## config.mk

```make
export PLATFORM = ihp-sg13g2
export DESIGN_NAME = banco_registradores_pc
export DESIGN_NICKNAME = d
export VERILOG_FILES = /design/src/rtl/banco_registradores_pc_pkg.sv /design/src/rtl/banco_registradores_pc_registrador.sv /design/src/rtl/banco_registradores_pc.sv
export SDC_FILE = /design/constraint.sdc
export NUM_CORES = 1
export LEC_CHECK = 0
export ABC_AREA = 1
export BUFFER_PORTS_ARGS = -buffer_cell sg13g2_buf_2
export CAP_MARGIN = 20
export CORE_AREA = 20 20 168 156
export CTS_BUF_LIST = sg13g2_buf_8
export DETAILED_ROUTE_END_ITERATION = 6
export DIE_AREA = 0 0 188 176
export GPL_TIMING_DRIVEN = 1
export PLACE_DENSITY = 0.8
export SYNTH_ARGS = -nofsm -noshare
export SYNTH_HDL_FRONTEND = slang
export SYNTH_SLANG_ARGS = --single-unit
```

## constraint.sdc

```tcl
create_clock -name clock -period 2.47 [get_ports clock]
set_input_delay 0.247 -clock clock [delete_from_list [all_inputs] [get_ports clock]]
set_output_delay 0.247 -clock clock [all_outputs]
set_load 0.005 [all_outputs]
```

## src/rtl/banco_registradores_pc_pkg.sv

```systemverilog
// Shared constants for the register bank and its downstream 8:1 read multiplexer.
// Both blocks take their word width and select width from here so they cannot drift apart.
package banco_registradores_pc_pkg;

    localparam int unsigned LARGURA_PALAVRA   = 16;
    localparam int unsigned NUM_REGISTRADORES = 8;
    localparam int unsigned LARGURA_ENDERECO  = $clog2(NUM_REGISTRADORES);

    // R7 is the program counter.
    localparam logic [LARGURA_ENDERECO-1:0] INDICE_PC = 3'b111;

endpackage

```

## src/rtl/banco_registradores_pc_registrador.sv

```systemverilog
// registrador: LARGURA-bit D register with load enable and asynchronous active-high reset.
// Ports:
//   clock_i   rising-edge clock
//   reset_i   asynchronous reset, active-high; loads VALOR_RESET
//   carrega_i load enable, sampled on the rising edge
//   d_i       data loaded when carrega_i=1
//   q_o       current contents
module registrador #(
    parameter int unsigned         LARGURA     = 16,
    parameter logic [LARGURA-1:0]  VALOR_RESET = '0
) (
    input  logic               clock_i,
    input  logic               reset_i,
    input  logic               carrega_i,
    input  logic [LARGURA-1:0] d_i,
    output logic [LARGURA-1:0] q_o
);

    logic [LARGURA-1:0] valor_q;

    always_ff @(posedge clock_i or posedge reset_i) begin
        if (reset_i) begin
            valor_q <= VALOR_RESET;
        end else if (carrega_i) begin
            valor_q <= d_i;
        end
    end

    assign q_o = valor_q;

endmodule

```

## src/rtl/banco_registradores_pc.sv

```systemverilog
// banco_registradores_pc: storage stage of the register bank, eight registers R0..R7.
// R7 is also the program counter and can be incremented in place.
// Ports:
//   clock             rising-edge clock
//   reset             asynchronous, active-high; R0..R6 <- 0, R7 <- VALOR_RESET_PC
//   dado_entrada      write data
//   endereco_escrita  destination register index 0..7
//   habilita_escrita  write strobe
//   incrementa_pc     R7 <= R7 + PASSO_PC (a write to R7 on the same edge wins)
//   saida0..saida7    current contents of R0..R7
//   pc_atualizado     one-cycle pulse after any edge that wrote or incremented R7
module banco_registradores_pc
    import banco_registradores_pc_pkg::*;
#(
    parameter int unsigned        LARGURA        = LARGURA_PALAVRA,
    parameter logic [LARGURA-1:0] VALOR_RESET_PC = '0,
    parameter int unsigned        PASSO_PC       = 1
) (
    input  logic                        clock,
    input  logic                        reset,
    input  logic [LARGURA-1:0]          dado_entrada,
    input  logic [LARGURA_ENDERECO-1:0] endereco_escrita,
    input  logic                        habilita_escrita,
    input  logic                        incrementa_pc,
    output logic [LARGURA-1:0]          saida0,
    output logic [LARGURA-1:0]          saida1,
    output logic [LARGURA-1:0]          saida2,
    output logic [LARGURA-1:0]          saida3,
    output logic [LARGURA-1:0]          saida4,
    output logic [LARGURA-1:0]          saida5,
    output logic [LARGURA-1:0]          saida6,
    output logic [LARGURA-1:0]          saida7,
    output logic                        pc_atualizado
);

    logic [NUM_REGISTRADORES-1:0] escreve;
    logic [LARGURA-1:0]           valor [NUM_REGISTRADORES];
    logic [LARGURA-1:0]           pc_d;
    logic                         carrega_pc;
    logic                         pc_atualizado_q;
    logic                         pc_atualizado_d;

    // One-hot write decode; an unknown address matches no item and writes nothing.
    always_comb begin
        escreve = '0;
        if (habilita_escrita) begin
            case (endereco_escrita)
                3'd0:    escreve = 8'b0000_0001;
                3'd1:    escreve = 8'b0000_0010;
                3'd2:    escreve = 8'b0000_0100;
                3'd3:    escreve = 8'b0000_1000;
                3'd4:    escreve = 8'b0001_0000;
                3'd5:    escreve = 8'b0010_0000;
                3'd6:    escreve = 8'b0100_0000;
                3'd7:    escreve = 8'b1000_0000;
                default: escreve = '0;
            endcase
        end
    end

    // R7 next value: an explicit write takes priority over the increment.
    always_comb begin
        carrega_pc      = escreve[INDICE_PC] | incrementa_pc;
        pc_atualizado_d = carrega_pc;
        if (escreve[INDICE_PC]) begin
            pc_d = dado_entrada;
        end else begin
            pc_d = valor[INDICE_PC] + LARGURA'(PASSO_PC);
        end
    end

    for (genvar i = 0; i < NUM_REGISTRADORES - 1; i++) begin : g_gerais
        registrador #(
            .LARGURA     (LARGURA),
            .VALOR_RESET ('0)
        ) u_reg (
            .clock_i   (clock),
            .reset_i   (reset),
            .carrega_i (escreve[i]),
            .d_i       (dado_entrada),
            .q_o       (valor[i])
        );
    end

    registrador #(
        .LARGURA     (LARGURA),
        .VALOR_RESET (VALOR_RESET_PC)
    ) u_pc (
        .clock_i   (clock),
        .reset_i   (reset),
        .carrega_i (carrega_pc),
        .d_i       (pc_d),
        .q_o       (valor[INDICE_PC])
    );

    always_ff @(posedge clock or posedge reset) begin
        if (reset) begin
            pc_atualizado_q <= 1'b0;
        end else begin
            pc_atualizado_q <= pc_atualizado_d;
        end
    end

    assign saida0        = valor[0];
    assign saida1        = valor[1];
    assign saida2        = valor[2];
    assign saida3        = valor[3];
    assign saida4        = valor[4];
    assign saida5        = valor[5];
    assign saida6        = valor[6];
    assign saida7        = valor[7];
    assign pc_atualizado = pc_atualizado_q;

endmodule

```

==> impl_results.md, run 1 <==
- Die Y: 176 um
- Total CTS buffers: 49
- Die area: 0.03309 mm2
- Residual DRC: 0
- Clock tree root buffer cell: buf_8
- Row count: 35
- Endpoints failing hold: 0
- Slew Limit Headroom: 0.8706
- Clk buf depth: 3
- CP Capture Type: flop
- Finished Layout Cells: 719
- RePlAce Congestion: 0.5834
- Synth warn: 1
- Setup-failing EPs final: 0
- Final HPWL DP: 17320 um
- CP Cell Sequence: nand2_2 > nor3_2 > nand4_1 > nor3_2 > nand4_1 > nor3_2 > nand2_2 > nand2_1 > nand3_1 > nand2_1
- CTS tree: built
- Status: complete, but fails checks
- Setup crit start kind: flop
- Synth Instances: 489
- Total gr overflow: 0
- Post-Synthesis Cell Area: 0.009286 mm2
- Die width: 188 um
- Internal power: 5143 uW
- Min Tclk post-route: 1761 ps
- Actual slew at the worst max-slew pin: 324.3 ps
- Slew Limit Fails: 0
- Nets: 743
- Max incr delay on CP: 250 ps
- Port bufs: 151
- Hold Crit Class: in -> reg
- Switching Fraction: 0.1972
- Comb power frac: 0.114
- Setup_tns: 0 ps
- First-pass iteration count of the detailed router: 4
- Static Leakage: 0.5662 uW
- Largest area contributor in the netlist: dfrbpq_1
- Drt wl/cell: 32.99 um
- Post_cts resized: 0
- Hold slack: 149.3 ps
- Synth cell types: 19
- Slowest CP cell: nand4_1
- Share of layout cells above drive strength 1: 0.2865
- Routed Wire Length: 23720 um
- Tot GR Track Use: 0.09580
- Max-fanout violation count: 1
- Arrival time worst endpoint: 1930 ps
- Syn_nets: 512
- Max Cap Viol: 0
- Number of fill cells: 960
- N_diodes: 0
- Area Growth Syn to Fin: 29.54%
- Critical path class: reg -> reg
- Cell Pwr Density: 532.6 mW/mm2
- Clk pin slew, worst setup/hold paths: 20 ps
- Worst vdd ir: 4.545 mV
- DR vias: 4520
- Hold_buf cts: 0
- Largest net degree at the start of global routing: 17
- Vias in the first global route: 4417
- Synth cell count leaders: 129 x dfrbpq_1, 127 x o21ai_1, 123 x nand2_1
- Synth Register Bits: 129
- Top-area cell type share of the netlist area: 0.6806
- Ys flop type: dfrbpq_1
- Sequential Power Share: 0.551
- Clock Skew: 2.645 ps
- Sequential area share after synthesis: 0.6806
- Post-CTS setup buffers: 0
- Final cycle utilization of the critical path: 0.7131
- Clk pwr share: 0.336
- Antenna Nets Post-Route: 0
- Initial Util: 0.4748
- Top post-synthesis cells by area: dfrbpq_1 68%, o21ai_1 12%, nand2_1 9.6%, buf_1 2.0%, inv_1 1.8%
- Antenna violations before repair: 0
- Latest clock arrival within the worst-skew pair: 290 ps
- Io pins: 152
- CP max FO: 5
- First-pass GRT wire length: 34810 um
- Max Freq: 567.7 MHz
- Switch Pwr: 1263 uW
- Most frequent cell after synthesis: dfrbpq_1
- Req. time, crit path: 2640 ps
- Avg Inst Size Synth: 18.99 um2
- CTS sink cnt: 129
- Core Box Area: 0.01956 mm2
- Avg Vias per Cell: 6.287
- Placed Instances: 669
- Tap cells: 0
- Violated checks: max-fanout violations
- Most used cell along the critical path: nor3_2
- Drt initial violations: 207
- CTS H-tree depth: 5
- Final core occ: 0.6150
- RSZ-0062 raised after global routing: false
## stage by stage
stage	cell area (um2)	worst slack [ps]	total power [uW]
after floorplan	9288	886.1	3787
after global placement	10870	911.1	4233
after detailed placement	10870	787.1	4274
after CTS	12030	758.7	6416
after global routing	12030	555.0	6615
final	12030	708.6	6407
## area by class of cell
cell class              instances  area [um2]  area share
clock buffers                  49        1156     0.09608
clock inverters                 1       5.443   0.0004525
inverters                      31       170.6     0.01418
multi-input cells             304        2616      0.2175
flip-flops and latches        129        6320      0.5253
repair buffers                205        1762      0.1465
## worst paths after layout
kind / startpoint / end / slack, ps / cells past startpoint
max: u_pc.q_o[0] / u_pc.q_o[15] / 710 / 10
min: dado_entrada[5] / u_pc.q_o[5] / 150 / 3
max reg2reg: u_pc.q_o[0] / u_pc.q_o[15] / 710 / 10
min reg2reg: g_gerais[4].u_reg.q_o[10] / g_gerais[4].u_reg.q_o[10] / 290 / 2
max in group asynchronous: reset / g_gerais[1].u_reg.q_o[7] / 1440 / 5
min in group asynchronous: reset / g_gerais[3].u_reg.q_o[2] / 360 / 3
## per-layer routing
| metal | wire length (um) | vias up | track usage | part of all wire |
|---|---|---|---|---|
| Metal5 | 0 | - | 0 | 0 |
| Metal2 | 12490 | 2198 | 0.2432 | 0.53 |
| Metal3 | 10540 | 120 | 0.1500 | 0.44 |
| Metal1 | - | 2202 | - | - |
| Metal4 | 695 | 0 | 0.001230 | 0.029 |
## sequential cells by signal (all words and copies together) (netlist names)
signal / flops
g_gerais.u_reg.q_o: 112
pc_atualizado: 1
u_pc.q_o: 16
## kinds of logic (layout without fill, tap and decap cells)
logic type	Yosys count	in the layout	share of synthesized area
buffers and inverters	56	286	0.03771
XOR/XNOR	7	7	0.01094
AO/OA/AOI/OAI	146	146	0.1459
flip-flops	129	129	0.6806
AND/OR/NAND/NOR	151	151	0.1249
## worst max-delay path, delay by kind of cell, from the launching register on
family	cells	cell delay, ps
DFF	1	230
and+or+nand+nor	10	1400
## power by group through the flow
stage               logic (uW)  registers, uW  clock network, uW
global route               812           3560               2240
finish                     729           3530               2150
CTS                        739           3530               2150
detailed placement         731           3540                  0
floorplan                  276           3510                  0
global placement           708           3520                  0
## cell usage in the layout, fill, tap and decap left out
cell,instances
o21ai_1,127
a22oi_1,12
nand2b_1,4
nand3_1,6
nor2_1,9
xor2_1,3
inv_2,1
nor3_2,3
a221oi_1,1
dfrbpq_1,129
nand4_1,2
a21o_1,1
nor2b_1,1
xnor2_1,4
buf_2,151
nor3_1,1
a21oi_1,5
buf_1,54
inv_1,31
nand2_2,2
buf_8,49
nand2_1,123
(Power assumes the default switching activity.)
==> run 2, diff against run 1 <==
==> constraint.sdc (replaced) <==
create_clock -name clock -period 1.6 [get_ports clock]
set_input_delay 0.16 -clock clock [delete_from_list [all_inputs] [get_ports clock]]
set_output_delay 0.16 -clock clock [all_outputs]
set_load 0.005 [all_outputs]
==> impl_results.md, run 2 (synthesis results as in run 1) <==
- Dpl cell area: 0.01096 mm2
- CTS tree: built
- Violated checks: max-fanout violations
- Latest clock arrival within the worst-skew pair: 300 ps
- Total gr overflow: 0
- Slew Limit Headroom: 0.8533
- Status: complete, but fails checks
- Final HPWL DP: 17290 um
- First-pass iteration count of the detailed router: 5
- Setup-failing EPs final: 0
- DR vias: 4562
- Max Cap Viol: 0
- N_diodes: 0
- Finished Layout Cells: 736
- Die area: 0.03309 mm2
- Slowest CP cell: dfrbpq_1
- Antenna violations before repair: 0
- Drt initial violations: 291
- Tap cells: 0
- Most frequent cells in the layout: 153 x buf_2, 129 x dfrbpq_1, 127 x o21ai_1
- Critical path class: reg -> reg
- Core Box Area: 0.01956 mm2
- Tot GR Track Use: 0.09521
- Clk buf depth: 3
- Register area: 0.006320 mm2
- Setup_tns: 0 ps
- CP Capture Type: flop
- Row count: 35
- Hold Crit Class: in -> reg
- Share of layout cells above drive strength 1: 0.2840
- Post_cts resized: 0
- Total CTS buffers: 49
- Worst vdd ir: 5.355 mV
- CTS H-tree depth: 5
- Nets: 760
- CP max FO: 4
- Final cycle utilization of the critical path: 0.9498
- Largest net degree at the start of global routing: 17
- Endpoints failing hold: 0
- Vias in the first global route: 4579
- Avg Vias per Cell: 6.198
- Hold_buf cts: 0
- First-pass GRT wire length: 34710 um
- Clk pin slew, worst setup/hold paths: 20 ps
- Final Cell Area: 0.01216 mm2
- Req. time, crit path: 1770 ps
- Slew Limit Fails: 0
- Initial Util: 0.4748
- Most used cell along the critical path: nor3_2
- Residual DRC: 0
- CTS sink cnt: 129
- Actual slew at the worst max-slew pin: 367.8 ps
- Area Growth Syn to Fin: 30.99%
- Clock Skew: 4.682 ps
- Number of fill cells: 972
- Io pins: 152
- Die width: 188 um
- Static Leakage: 0.5557 uW
- Commonest non-fill, non-tap cell in the layout: buf_2
- Min Tclk post-route: 1520 ps
- RePlAce Congestion: 0.5965
- Placed Instances: 680
- Clock tree root buffer cell: buf_8
- Max Freq: 658.0 MHz
- Crit path buf inv count: 3
- Die Y: 176 um
- Setup crit start kind: flop
- Crit-path leading delay family: simple AND/OR/NAND/NOR gates
- Drt wl/cell: 32.47 um
- Max reg flops: 112
- Multi-input gate area: 0.002616 mm2
- Arrival time worst endpoint: 1690 ps
- Cell Pwr Density: 813.4 mW/mm2
- Antenna Nets Post-Route: 0
- Max-fanout violation count: 1
- CP Cell Sequence: inv_1 > nor3_2 > nand4_1 > buf_2 > nor3_2 > nand4_1 > nor3_2 > buf_1 > nor2_1 > o21ai_1
- Port bufs: 151
- Max incr delay on CP: 200 ps
- Routed Wire Length: 23900 um
[run 2: final timing paths]
| path | startpoint | to | slack [ps] | depth (start not counted) |
|---|---|---|---|---|
| max reg2reg | u_pc.q_o[2] | u_pc.q_o[14] | 80 | 10 |
| max in group asynchronous | reset | g_gerais[2].u_reg.q_o[15] | 970 | 4 |
| min | dado_entrada[5] | u_pc.q_o[5] | 60 | 3 |
| min reg2reg | g_gerais[1].u_reg.q_o[15] | g_gerais[1].u_reg.q_o[15] | 290 | 2 |
| min in group asynchronous | reset | g_gerais[3].u_reg.q_o[1] | 120 | 2 |
| max | u_pc.q_o[2] | u_pc.q_o[14] | 80 | 10 |
[run 2: report_power, final]
part | total [uW] | switching (uW) | internal, uW
Clock | 3320 | 1080 | 2240
Combinational | 1130 | 593 | 539
Sequential | 5440 | 270 | 5170
[run 2: metrics by stage]
stage	util	hold WS, ps	setup WS, ps	total power (uW)
after floorplan	-	274.1	103.1	5846
after global placement	0.5602	276.5	193.6	6537
after detailed placement	0.5602	280.7	96.58	6598
after CTS	0.6196	50.61	60.07	9904
after global routing	0.6219	52.88	-37.19	10250
final	0.6219	64.50	80.26	9894
[run 2: cell type report]
class	count	area share
clock inverter	1	0.0004475
clock buffer	49	0.09502
sequential	129	0.5195
inverter	31	0.01402
multi-input combinational	304	0.2151
timing repair buffer	222	0.1559
[run 2: timing repair]
item,CTS,global route
endpoints found under the setup margin,0,3
setup buffers,0,6
hold endpoints to repair,0,0
[run 2: metal layers]
metal | part of all wire | wire [um] | vias to the layer above | track usage
Metal4 | 0.036 | 856 | 2 | 0.003008
Metal5 | 0.00017 | 4 | - | 0
Metal2 | 0.51 | 12230 | 2191 | 0.2351
Metal3 | 0.45 | 10800 | 128 | 0.1527
Metal1 | - | - | 2241 | -
[run 2: worst min-delay path: cells and delay by family]
kind	cells	cell delay [ps]
AOI/OAI and AO/OA	1	40
and+or+nand+nor	1	40
buffers and inverters	1	60
